==> src/rtl/alu_issue.sv <==
// ALU issue stage: register file, operand select, scoreboard hazard stall, one-deep output register.
// Optional macro ALU_ISSUE_FWD_EN forwards same-cycle writeback data into a scoreboarded source.
module alu_issue (
    input  logic        clk,
    input  logic        reset,
    input  logic        in_valid,
    output logic        in_ready,
    input  logic [15:0] in_instr,
    input  logic        wb_en,
    input  logic [2:0]  wb_addr,
    input  logic [7:0]  wb_data,
    output logic        out_valid,
    input  logic        out_ready,
    output logic [3:0]  out_mode,
    output logic [7:0]  out_op1,
    output logic [7:0]  out_op2,
    output logic [2:0]  out_rd,
    output logic        out_we,
    output logic        out_illegal
);

    typedef enum logic [1:0] {IDLE, ISSUE, STALL} state_t;

    state_t      state, state_next;
    logic [7:0]  rf [8];
    logic [7:0]  scoreboard;

    logic [3:0]  op;
    logic [2:0]  f_rd, f_rs, f_rt;
    logic [7:0]  imm;

    logic [7:0]  src_mask, pend_mask, wb_mask, set_mask, fwd_mask;
    logic [7:0]  rd_val, rs_val, rt_val;
    logic        hazard, accept, xfer;

    logic [3:0]  d_mode;
    logic [7:0]  d_op1, d_op2;
    logic        d_we, d_illegal;

    assign op   = in_instr[15:12];
    assign f_rd = in_instr[11:9];
    assign f_rs = in_instr[8:6];
    assign f_rt = in_instr[5:3];
    assign imm  = in_instr[7:0];

    // The output register is occupied exactly when the FSM sits in ISSUE.
    assign out_valid = (state == ISSUE);

    assign pend_mask = (out_valid && out_we) ? (8'b1 << out_rd) : '0;
    assign wb_mask   = wb_en ? (8'b1 << wb_addr) : '0;
    assign xfer      = out_valid && out_ready;
    assign set_mask  = (xfer && out_we) ? (8'b1 << out_rd) : '0;

`ifdef ALU_ISSUE_FWD_EN
    assign fwd_mask = scoreboard & wb_mask & ~pend_mask;
`else
    assign fwd_mask = '0;
`endif

    assign rd_val = fwd_mask[f_rd] ? wb_data : rf[f_rd];
    assign rs_val = fwd_mask[f_rs] ? wb_data : rf[f_rs];
    assign rt_val = fwd_mask[f_rt] ? wb_data : rf[f_rt];

    always_comb begin
        d_mode    = '0;
        d_op1     = '0;
        d_op2     = '0;
        d_we      = 1'b0;
        d_illegal = 1'b0;
        src_mask  = '0;
        case (op)
            4'h0: d_mode = op;
            4'h1, 4'h5, 4'h6: begin
                d_mode   = op;
                d_op1    = rs_val;
                d_op2    = rt_val;
                d_we     = 1'b1;
                src_mask = (8'b1 << f_rs) | (8'b1 << f_rt);
            end
            4'h2, 4'h4: begin
                d_mode = op;
                d_op1  = imm;
                d_we   = 1'b1;
            end
            4'h3: begin
                d_mode   = op;
                d_op1    = rd_val;
                d_op2    = imm;
                src_mask = 8'b1 << f_rd;
            end
            4'h7, 4'h8: begin
                d_mode   = op;
                d_op1    = rs_val;
                d_we     = 1'b1;
                src_mask = 8'b1 << f_rs;
            end
            4'h9: begin
                d_mode   = op;
                d_op1    = rd_val;
                d_op2    = imm;
                d_we     = 1'b1;
                src_mask = 8'b1 << f_rd;
            end
            default: d_illegal = 1'b1;
        endcase
    end

    assign hazard   = |(src_mask & (scoreboard | pend_mask) & ~fwd_mask);
    assign in_ready = !reset && !hazard && (!out_valid || out_ready);
    assign accept   = in_valid && in_ready;

    always_comb begin
        state_next = IDLE;
        if (accept)
            state_next = ISSUE;
        else if (out_valid && !out_ready)
            state_next = ISSUE;
        else if (in_valid && hazard)
            state_next = STALL;
    end

    always_ff @(posedge clk) begin
        if (reset) begin
            state       <= IDLE;
            scoreboard  <= '0;
            out_mode    <= '0;
            out_op1     <= '0;
            out_op2     <= '0;
            out_rd      <= '0;
            out_we      <= 1'b0;
            out_illegal <= 1'b0;
            for (int unsigned i = 0; i < 8; i++)
                rf[i] <= '0;
        end else begin
            state      <= state_next;
            // Set wins over clear when a transfer and writeback hit the same register.
            scoreboard <= (scoreboard & ~wb_mask) | set_mask;
            if (wb_en)
                rf[wb_addr] <= wb_data;
            if (accept) begin
                out_mode    <= d_mode;
                out_op1     <= d_op1;
                out_op2     <= d_op2;
                out_rd      <= f_rd;
                out_we      <= d_we;
                out_illegal <= d_illegal;
            end
        end
    end

endmodule

==> config.mk <==
export PLATFORM = ihp-sg13g2
export DESIGN_NAME = alu_issue
export DESIGN_NICKNAME = d
export VERILOG_FILES = /design/src/rtl/alu_issue.sv
export SDC_FILE = /design/constraint.sdc
export NUM_CORES = 1
export LEC_CHECK = 0
export BUFFER_PORTS_ARGS = -buffer_cell sg13g2_buf_2
export CAP_MARGIN = 15
export CELL_PAD_IN_SITES_DETAIL_PLACEMENT = 0
export CELL_PAD_IN_SITES_GLOBAL_PLACEMENT = 1
export CORE_MARGIN = 24
export CORE_UTILIZATION = 50
export CTS_CLUSTER_SIZE = 4
export DETAILED_ROUTE_END_ITERATION = 8
export PLACE_DENSITY_LB_ADDON = 0.1
export SETUP_SLACK_MARGIN = 0.05
export SYNTH_ARGS = -nofsm -noshare
export SYNTH_HDL_FRONTEND = slang
export SYNTH_SLANG_ARGS = --single-unit
==> constraint.sdc <==
create_clock -name clk -period 4.3 [get_ports clk]
set_input_delay 0.86 -clock clk [delete_from_list [all_inputs] [get_ports clk]]
set_output_delay 0.86 -clock clk [all_outputs]
set_load 0.03 [all_outputs]
==> impl_metrics.csv, run 1 <==
group,metric,value,unit
clocking,clk_pin_slew,30,ps
synthesis,synthFlopType,"dfrbpq_1",
hold_path,hold_path_class,"flip-flop to flip-flop",
cells_and_area,drive_gt1_share,10.9,%
clocking,h-tree-depth,4,
synthesis,avgSynthCellArea,18.5,sq um
sta,fin_crit,3130,ps
critical_path,endpoint_kind,"output pin",
synthesis,syn_inst,600,
clocking,cts-resized-gates,0,
critical_path,critPathTopFamily,"simple AND/OR/NAND/NOR gates",
sta,max_clock_freq,320,MHz
cells_and_area,insertedDiodeCount,0,
detailed_routing,routed-wl-metal4,1360,microns
cells_and_area,syn_to_final_growth,16.3,%
critical_path,crit_type,"primary input to output pin",
global_routing,grt_pass1_vias,5171,
detailed_routing,drc,0,
sta,fin_tns_setup,0,ps
place,portBuffers,58,
place,place_ws,1180,ps
place,gp_congestion,0.528,
critical_path,crit_cells,11,
detailed_routing,vias,5006,
sta,slew_viol_final,0,
critical_path,crit_fanout,8,
critical_path,crit_buf_inv,4,
synthesis,yosysWarnings,1,
die,fp.dieW,197,microns
cells_and_area,final_nets,794,
sta,period_share,72.8,%
sta,drv_fanout,1,
outcome,violations,"fanout limit",
clocking,cts_tree,"built",
clocking,worstSkewPairLatency,300,ps
sta,rsz0062_at_grt,"false",
critical_path,worstPathArrival,2270,ps
synthesis,synth.area.top_cells,"dfrbpq_1 44%, mux4_1 16%, a22oi_1 8.6%, mux2_1 6.7%, inv_1 3.8%",
global_routing,grt_max_degree,17,
clocking,cts_num_sinks,99,
detailed_routing,drt_iter0_drc,350,
cells_and_area,fin_util,60.3,%
synthesis,synth_top_area_share,43.7,%
clocking,cts_buffers,17,
critical_path,worstPathRequired,3440,ps
detailed_routing,drt-total-wl,24700,microns
synthesis,yosysUniqueCellTypes,28,
cells_and_area,fill_cells,1101,
detailed_routing,wl_per_cell,31.9,microns
global_routing,overflow,0,
synthesis,yosysTopAreaCell,"dfrbpq_1",
sta,finalSetupViolations,0,
sta,slew_headroom,78.8,%
clocking,cts_setup_buffers,0,
sta,finalWorstSetupSlack,1170,ps
synthesis,yosysSeqAreaShare,43.7,%
clocking,cts_buffer_depth,2,
sta,clock_skew,6.64,ps
pwr,finalPower,0.00236,W
detailed_routing,drtAntennaViolNets,0,
critical_path,crit_start,"in_instr[13]",
die,nWellTaps,0,
pwr,p_per_area,183,nW/um^2
critical_path,regToRegSetupSlack,2340,ps
critical_path,critPathLaunchType,"primary input",
hold_path,min_to,"scoreboard[5]$_SDFF_PP0_",
pwr,power.leakage,598,nW
cells_and_area,multi_input_area,5250,sq um
critical_path,worstRegToRegCells,9,
die,dieArea,38800,sq um
critical_path,reg2reg_from,"out_rd[1]$_SDFFE_PP0P_",
die,row_count,38,
place,dp_hpwl,18700,microns
flow_run,maxCapViolations,0,
detailed_routing,drt-pass1-iter-count,5,
sta,worst_pin_slew,532,ps
hold_path,holdPathStages,2,
outcome,status,"complete, but fails checks",
die,core,21400,sq um
synthesis,syn_area,11100,sq um
sta,hold_viol_final,0,
global_routing,grt_usage,8.59,%
critical_path,max_stage_delay,200,ps
global_routing,grt_pass1_wl,37200,microns
clocking,cts_hold_buf,0,
die,die_h,197,microns
detailed_routing,wl_metal2,11900,microns
synthesis,ys_ff_latch,99,
sta,hold_ws,287,ps
critical_path,timing.critical_path.slowest_stage_cell,"nor4_2",
synthesis,synthTopCellsByCount,"99 x dfrbpq_1, 88 x a22oi_1, 77 x inv_1",
detailed_routing,vias_per_cell,6.48,
cells_and_area,seq_area,4850,sq um
critical_path,reg2reg_to,"out_op2[6]$_SDFFE_PP0P_",
critical_path,path_cells,"buf_2, buf_1, nand2b_2, a21oi_2, buf_1, o21ai_1, a21oi_1, nor4_2, nand2_1, nor3_1, buf_2",
pwr,ir_worst_vdd,1.93,mV
die,initial_core_util,51.9,%
clocking,cts-root-buf,"buf_8",
die,io_pins,59,
global_routing,antenna_found_initial,0,
hold_path,hold_start,"scoreboard[5]$_SDFF_PP0_",
detailed_routing,wl_metal3,11400,microns
synthesis,synth_most_common_cell,"dfrbpq_1",
[routing by layer]
layer	part of all wire (%)	track usage (%)	up-vias
Metal5	0.024	0	-
Metal4	5.5	0.648	2
Metal3	46	14.0	205
Metal2	48	20.4	2293
Metal1	-	-	2506
[logic make-up after synthesis]
| group | count (synthesis) | share of synthesized area (%) |
|---|---|---|
| buffers and inverters | 132 | 8.85 |
| xor gates and xnor gates | 2 | 0.262 |
| other | 1 | 0.0655 |
| AOI/OAI and AO/OA | 134 | 12.5 |
| DFF | 99 | 43.7 |
| and+or+nand+nor | 143 | 11.4 |
| muxes | 89 | 23.2 |
[tightest hold or removal path: stages, from the launching register on]
cell and delay, ps:
dfrbpq_1 170, nand2_1 30, o21ai_1 40
[report_power, final]
group	internal, W	total, W	switching (W)
registers	0.00127	0.00129	0.0000128
clock network	0.000566	0.000856	0.000289
logic	0.000100	0.000212	0.000112
total	0.00194	0.00236	0.000414
[registers in the layout (all words and copies together), names as in the netlist]
signal       flops
out_mode         4
state            2
out_illegal      1
scoreboard       8
out_rd           3
rf              64
out_op1          8
out_we           1
out_op2          8
[how the worst max path moves through the flow]
stage                     slack (ps)  endpoint
final                           1170  in_ready
after global routing            1010  in_ready
after CTS                       1170  in_ready
after detailed placement        1180  in_ready
after global placement          1290  in_ready
after floorplan                 1520  in_ready
[area by class of cell]
class / count / area share [%]
sequential: 99 / 37.6
clock buffer: 17 / 5.81
multi-input combinational: 368 / 40.7
tie: 99 / 5.57
inverter: 77 / 3.25
clock inverter: 13 / 0.549
timing repair buffer: 100 / 6.50
[layout by cell type (no fill, tap or decap), drive strengths merged, types with 3 or more instances in the layout]
| cell | instances |
|---|---|
| mux4 | 48 |
| nor2 | 10 |
| buf | 117 |
| tiehi | 99 |
| nor4 | 3 |
| nor3 | 25 |
| o21ai | 18 |
| and2 | 15 |
| nand2b | 3 |
| mux2 | 41 |
| a21oi | 28 |
| nand2 | 46 |
| nor2b | 34 |
| a22oi | 88 |
| inv | 90 |
| dfrbpq | 99 |
[stage by stage]
step | area, sq um | std cells
after floorplan | 11800 | 698
after global placement | 12100 | 743
after detailed placement | 12100 | 743
after CTS | 12900 | 773
after global routing | 12900 | 773
final | 12900 | 773
Power figures use the tool's default switching activity.
==> run 2: changes to the inputs <==
--- a/config.mk
+++ b/config.mk
@@ -5,12 +5,13 @@
 export SDC_FILE = /design/constraint.sdc
 export NUM_CORES = 1
 export LEC_CHECK = 0
+export ABC_AREA = 1
 export BUFFER_PORTS_ARGS = -buffer_cell sg13g2_buf_2
 export CAP_MARGIN = 15
 export CELL_PAD_IN_SITES_DETAIL_PLACEMENT = 0
 export CELL_PAD_IN_SITES_GLOBAL_PLACEMENT = 1
 export CORE_MARGIN = 24
-export CORE_UTILIZATION = 50
+export CORE_UTILIZATION = 47
 export CTS_CLUSTER_SIZE = 4
 export DETAILED_ROUTE_END_ITERATION = 8
 export PLACE_DENSITY_LB_ADDON = 0.1
==> constraint.sdc (replaced) <==
create_clock -name clk -period 2.9 [get_ports clk]
set_input_delay 0.58 -clock clk [delete_from_list [all_inputs] [get_ports clk]]
set_output_delay 0.58 -clock clk [all_outputs]
set_load 0.03 [all_outputs]
==> run 2 against run 1 <==
The run still ends with fanout limit unresolved; critical path type unchanged; clock skew is essentially flat; register-to-register slack lost 1100 ps; non-clock buffer count grew 9.
==> impl_metrics.csv, run 2 <==
group,metric,value,unit
outcome,status,"complete, but fails checks",
outcome,violations,"fanout limit",
sta,clock_skew,6.50,ps
pwr,ir_worst_vdd,10.6,mV
critical_path,crit_type,"primary input to output pin",
clocking,cts_tree,"built",
cells_and_area,regMostFlops,"rf",
place,portBuffers,58,
synthesis,yosysTopAreaCell,"dfrbpq_1",
cells_and_area,insertedDiodeCount,0,
synthesis,synth_most_common_cell,"nand2_1",
cells_and_area,layout_common_cells,"145 x nand2_1, 100 x inv_1, 99 x dfrbpq_1, 99 x tiehi, 74 x o21ai_1",
hold_path,min_to,"scoreboard[7]$_SDFF_PP0_",
synthesis,yosysWarnings,1,
synthesis,synth_top_area_share,42.8,%
sta,fin_crit,2510,ps
global_routing,overflow,0,
critical_path,worstPathArrival,1930,ps
clocking,cts-resized-gates,0,
synthesis,syn_inst,813,
synthesis,yosysUniqueCellTypes,32,
cells_and_area,fill_cells,1359,
global_routing,grt_pass1_vias,6195,
global_routing,grt_usage,9.95,%
detailed_routing,wl_per_cell,30.8,microns
detailed_routing,drt-total-wl,30700,microns
die,core,23400,sq um
synthesis,syn_area,11300,sq um
detailed_routing,drt_iter0_drc,512,
sta,period_share,86.4,%
cells_and_area,final_nets,1018,
pwr,power.leakage,700,nW
sta,slew_headroom,74.9,%
cells_and_area,stdcell_count,997,
sta,hold_ws,292,ps
cells_and_area,multi_input_area,5320,sq um
sta,drv_fanout,1,
place,dpl.cell_count,967,
sta,finalWorstSetupSlack,393,ps
clocking,cts_num_sinks,99,
synthesis,synthFlopType,"dfrbpq_1",
die,io_pins,59,
detailed_routing,wl_metal3,13800,microns
die,initial_core_util,48.3,%
sta,finalSetupViolations,0,
die,nWellTaps,0,
clocking,cts-root-buf,"buf_8",
sta,slew_viol_final,0,
critical_path,endpoint_kind,"output pin",
detailed_routing,drc,0,
die,dieArea,41300,sq um
clocking,clk_pin_slew,30,ps
sta,fin_tns_setup,0,ps
critical_path,reg2reg_from,"out_rd[2]$_SDFFE_PP0P_",
synthesis,ys_ff_latch,99,
flow_run,maxCapViolations,0,
die,fp.dieW,203,microns
sta,max_clock_freq,399,MHz
pwr,p_per_area,266,nW/um^2
hold_path,hold_path_class,"flip-flop to flip-flop",
die,die_h,203,microns
critical_path,critPathLaunchType,"primary input",
hold_path,holdPathStages,2,
place,place_ws,406,ps
cells_and_area,layout_commonest_cell,"nand2_1",
cells_and_area,syn_to_final_growth,15.9,%
clocking,cts_hold_buf,0,
synthesis,synth.area.top_cells,"dfrbpq_1 43%, nand2_1 9.3%, a22oi_1 6.8%, o21ai_1 5.9%, nand2_2 4.7%",
global_routing,grt_pass1_wl,45600,microns
cells_and_area,fin_util,56.0,%
critical_path,regToRegSetupSlack,1220,ps
clocking,cts_setup_buffers,0,
clocking,cts_buffers,17,
detailed_routing,drtAntennaViolNets,0,
critical_path,worstRegToRegCells,13,
cells_and_area,drive_gt1_share,16.0,%
critical_path,crit_fanout,8,
cells_and_area,largest_reg_flops,64,
critical_path,worstPathRequired,2320,ps
die,row_count,40,
clocking,h-tree-depth,4,
sta,rsz0062_at_grt,"false",
clocking,cts_buffer_depth,2,
detailed_routing,wl_metal2,13800,microns
synthesis,avgSynthCellArea,13.9,sq um
place,gp_congestion,0.580,
synthesis,yosysSeqAreaShare,42.8,%
sta,hold_viol_final,0,
place,dp_hpwl,23000,microns
hold_path,hold_start,"scoreboard[7]$_SDFF_PP0_",
critical_path,reg2reg_to,"out_op1[2]$_SDFFE_PP0P_",
detailed_routing,routed-wl-metal4,2920,microns
detailed_routing,drt-pass1-iter-count,4,
detailed_routing,vias_per_cell,6.46,
cells_and_area,seq_area,4850,sq um
global_routing,antenna_found_initial,0,
global_routing,grt_max_degree,17,
clocking,worstSkewPairLatency,300,ps
detailed_routing,vias,6444,
synthesis,synthTopCellsByCount,"145 x nand2_1, 99 x dfrbpq_1, 87 x inv_1",
sta,worst_pin_slew,630,ps
[run 2: cell type report]
class,instances,area share (%)
Clock inverter,13,0.539
Tie cell,99,5.47
Multi-Input combinational cell,568,40.5
Sequential cell,99,36.9
Timing Repair Buffer,109,6.84
Inverter,92,3.99
Clock buffer,17,5.71
[run 2: worst max path at each step]
stage / start / to / slack (ps) / cells past startpoint
2_1_floorplan: in_instr[13] / in_ready / 810 / 12
3_3_place_gp: in_instr[13] / in_ready / 490 / 13
3_5_place_dp: in_instr[13] / out_op1[2]$_SDFFE_PP0P_ / 410 / 20
4_1_cts: in_instr[13] / in_ready / 420 / 13
5_1_grt: in_instr[13] / in_ready / 260 / 13
6_report: in_instr[13] / in_ready / 390 / 13
[run 2: cells by family (layout without fill, tap and decap cells)]
kind of cell           after synthesis  in the layout  synth area share, %
other                                1             99               0.0641
AND/OR/NAND/NOR                    351            351                 26.7
flip-flops                          99             99                 42.8
buffers and inverters              145            231                 10.2
AO/OA/AOI/OAI                      217            217                 20.3
[run 2: per-stage QoR]
step | power [W] | instance area, sq um
2_1_floorplan | 0.00214 | 12000
3_3_place_gp | 0.00223 | 12300
3_5_place_dp | 0.00224 | 12300
4_1_cts | 0.00351 | 13100
5_1_grt | 0.00360 | 13100
6_report | 0.00349 | 13100
[run 2: per-layer routing]
| layer | GRT usage (%) | vias up | part of all wire [%] |
|---|---|---|---|
| Metal5 | 0 | - | 0.55 |
| Metal4 | 1.67 | 25 | 9.5 |
| Metal3 | 16.0 | 395 | 45 |
| Metal2 | 23.1 | 2909 | 45 |
| Metal1 | - | 3115 | - |
[run 2: report_power, final]
| part | internal (W) | total (W) | switching (W) |
|---|---|---|---|
| Clock | 0.000840 | 0.00126 | 0.000422 |
| Combinational | 0.0000826 | 0.000307 | 0.000224 |
| Sequential | 0.00190 | 0.00192 | 0.0000223 |
[run 2: worst max-delay path, stage by stage]
cell     delay, ps
buf_2           70
buf_1          140
o21ai_1        360
nand2_2        130
nor2_2         160
nand2_1         80
nand3_1         60
nand2_1         60
nand2_2         40
nor2_2          40
nand2_2         40
nor2_1          40
buf_2          110
==> run 3: changes to the inputs <==
--- a/config.mk
+++ b/config.mk
@@ -6,11 +6,12 @@
 export NUM_CORES = 1
 export LEC_CHECK = 0
 export ABC_AREA = 1
+export ABC_CLOCK_PERIOD_IN_PS = 2900
 export BUFFER_PORTS_ARGS = -buffer_cell sg13g2_buf_2
 export CAP_MARGIN = 15
 export CELL_PAD_IN_SITES_DETAIL_PLACEMENT = 0
 export CELL_PAD_IN_SITES_GLOBAL_PLACEMENT = 1
-export CORE_MARGIN = 24
+export CORE_ASPECT_RATIO = 1.25
 export CORE_UTILIZATION = 47
 export CTS_CLUSTER_SIZE = 4
 export DETAILED_ROUTE_END_ITERATION = 8
==> run 3 against run 2 <==
The run still ends with fanout limit unresolved; via count decreased by 1.2%; core utilization decreased by 0.20 points; clock power about the same; worst setup slack got worse by 6.8 ps; sequential share of layout area about the same; clock skew decreased by 0.84 ps; critical path depth increased by 1; wire length decreased by 3.5%; final cell count decreased by 0.10%; first-iteration DRC count increased by 32%; critical path type unchanged; worst hold slack improved by 2.1 ps; global-route usage increased by 1.2 points.
==> impl_metrics.csv, run 3 (synthesized netlist as in run 2, its figures left out) <==
group,metric,value,unit
sta,finalSetupViolations,0,
cells_and_area,multi_input_area,5320,sq um
die,dieArea,36300,sq um
clocking,cts_buffers,17,
pwr,ir_worst_vdd,4.28,mV
cells_and_area,seq_area,4850,sq um
critical_path,worstPathArrival,1930,ps
sta,slew_headroom,74.1,%
global_routing,grtUsagemetal2,28.8,%
die,initial_core_util,48.2,%
clocking,h-tree-depth,4,
critical_path,endpoint_kind,"output pin",
cells_and_area,insertedDiodeCount,0,
sta,hold_viol_final,0,
clocking,cts_hold_buf,0,
global_routing,grt_use_metal3,16.7,%
detailed_routing,vias_per_cell,6.39,
clocking,cts-resized-gates,0,
detailed_routing,drt-total-wl,29600,microns
die,core,23500,sq um
global_routing,grt_busiest_layer,"Metal2",
clocking,cts_setup_buffers,0,
pwr,finalPower,0.00350,W
sta,slew_viol_final,0,
global_routing,use_metal4,0.550,%
cells_and_area,final_nets,1017,
cells_and_area,layout_commonest_cell,"nand2_1",
global_routing,grt_pass1_wl,44500,microns
outcome,violations,"fanout limit",
sta,max_clock_freq,398,MHz
cells_and_area,fin_util,55.8,%
die,row_count,45,
sta,fin_tns_setup,0,ps
die,io_pins,59,
cells_and_area,fill_cells,1372,
critical_path,max_stage_delay,180,ps
global_routing,antenna_found_initial,0,
place,dp_hpwl,22700,microns
sta,worst_pin_slew,649,ps
clocking,cts_num_sinks,99,
clocking,cts_buffer_depth,2,
clocking,clk_pin_slew,30,ps
sta,drv_fanout,1,
detailed_routing,drt_iter0_drc,678,
detailed_routing,vias,6367,
critical_path,critPathTopFamily,"simple AND/OR/NAND/NOR gates",
detailed_routing,drc,0,
place,gp_congestion,0.586,
global_routing,grt_usage,11.1,%
hold_path,hold_path_class,"flip-flop to flip-flop",
die,nWellTaps,0,
sta,clock_skew,5.66,ps
pwr,power.leakage,701,nW
die,fp.dieW,174,microns
cells_and_area,drive_gt1_share,16.2,%
critical_path,timing.critical_path.slowest_stage_cell,"buf_1",
flow_run,maxCapViolations,0,
cells_and_area,largest_reg_flops,64,
global_routing,overflow,0,
critical_path,worstPathRequired,2320,ps
global_routing,grt_pass1_vias,6178,
sta,period_share,86.7,%
cells_and_area,regMostFlops,"rf",
clocking,cts_tree,"built",
detailed_routing,drt-pass1-iter-count,5,
global_routing,grt_max_degree,17,
sta,rsz0062_at_grt,"false",
detailed_routing,drtAntennaViolNets,0,
cells_and_area,layout_common_cells,"145 x nand2_1, 100 x inv_1, 99 x dfrbpq_1, 99 x tiehi, 74 x o21ai_1",
critical_path,crit_type,"primary input to output pin",
critical_path,path_cells,"buf_2, buf_1, nor3_1, nor2_2, nand2_2, buf_1, nand3_1, nand3_1, nand2_1, nand2_1, nor2_2, nand2_2, nor2_1, buf_2",
critical_path,crit_buf_inv,4,
clocking,cts-root-buf,"buf_8",
critical_path,crit_fanout,8,
critical_path,critPathLaunchType,"primary input",
sta,hold_ws,294,ps
sta,fin_crit,2510,ps
clocking,worstSkewPairLatency,300,ps
die,die_h,209,microns
outcome,status,"complete, but fails checks",
place,portBuffers,58,
critical_path,regToRegSetupSlack,1210,ps
pwr,p_per_area,267,nW/um^2
cells_and_area,syn_to_final_growth,15.9,%
detailed_routing,wl_per_cell,29.7,microns
==> run 3: cell count changes in the layout (fill, tap and decap cells not counted), sizes merged <==
cell,previous run,this run
buf,126,125
==> run 3: power breakdown <==
group          internal [W]  switching [W]
sequential          0.00190      0.0000220
clock              0.000840       0.000436
combinational     0.0000825       0.000221
==> run 3: worst register-to-register path, stage delays in order (launching register included) <==
cell and delay, ps:
dfrbpq_1 200, buf_1 150, nor3_1 90, a21oi_1 130
nand2b_1 100, nand2_1 60, nor2_2 80, nand2_2 70
nor2b_2 190, buf_1 190, buf_1 180, nor2_1 80
nor2_2 60
==> run 3: path summary, 6_finish.rpt <==
check                                start                        to  cells past startpoint
setup reg to reg    out_rd[1]$_SDFFE_PP0P_   out_op1[3]$_SDFFE_PP0P_                     12
hold / removal    scoreboard[2]$_SDFF_PP0_  scoreboard[2]$_SDFF_PP0_                      2
setup / recovery              in_instr[13]                  in_ready                     14
hold reg to reg   scoreboard[2]$_SDFF_PP0_  scoreboard[2]$_SDFF_PP0_                      2
==> run 3: metal layers <==
layer	wire length, microns	vias to the layer above
Metal1	-	3105
Metal2	14500	2929
Metal3	13000	322
Metal4	2110	11
Metal5	70	-
==> run 3: area by class of cell <==
class / count / share of cell area, %
Multi-Input combinational cell: 568 / 40.5
Timing Repair Buffer: 108 / 6.80
Clock inverter: 13 / 0.539
Sequential cell: 99 / 36.9
Tie cell: 99 / 5.47
Clock buffer: 17 / 5.71
Inverter: 92 / 3.99
==> run 3: stage by stage <==
stage	instance area, sq um	instances	setup slack [ps]
final	13100	996	386
after global routing	13100	996	247
after CTS	13100	996	413
after detailed placement	12300	966	393
after global placement	12300	966	501
after floorplan	12000	911	809
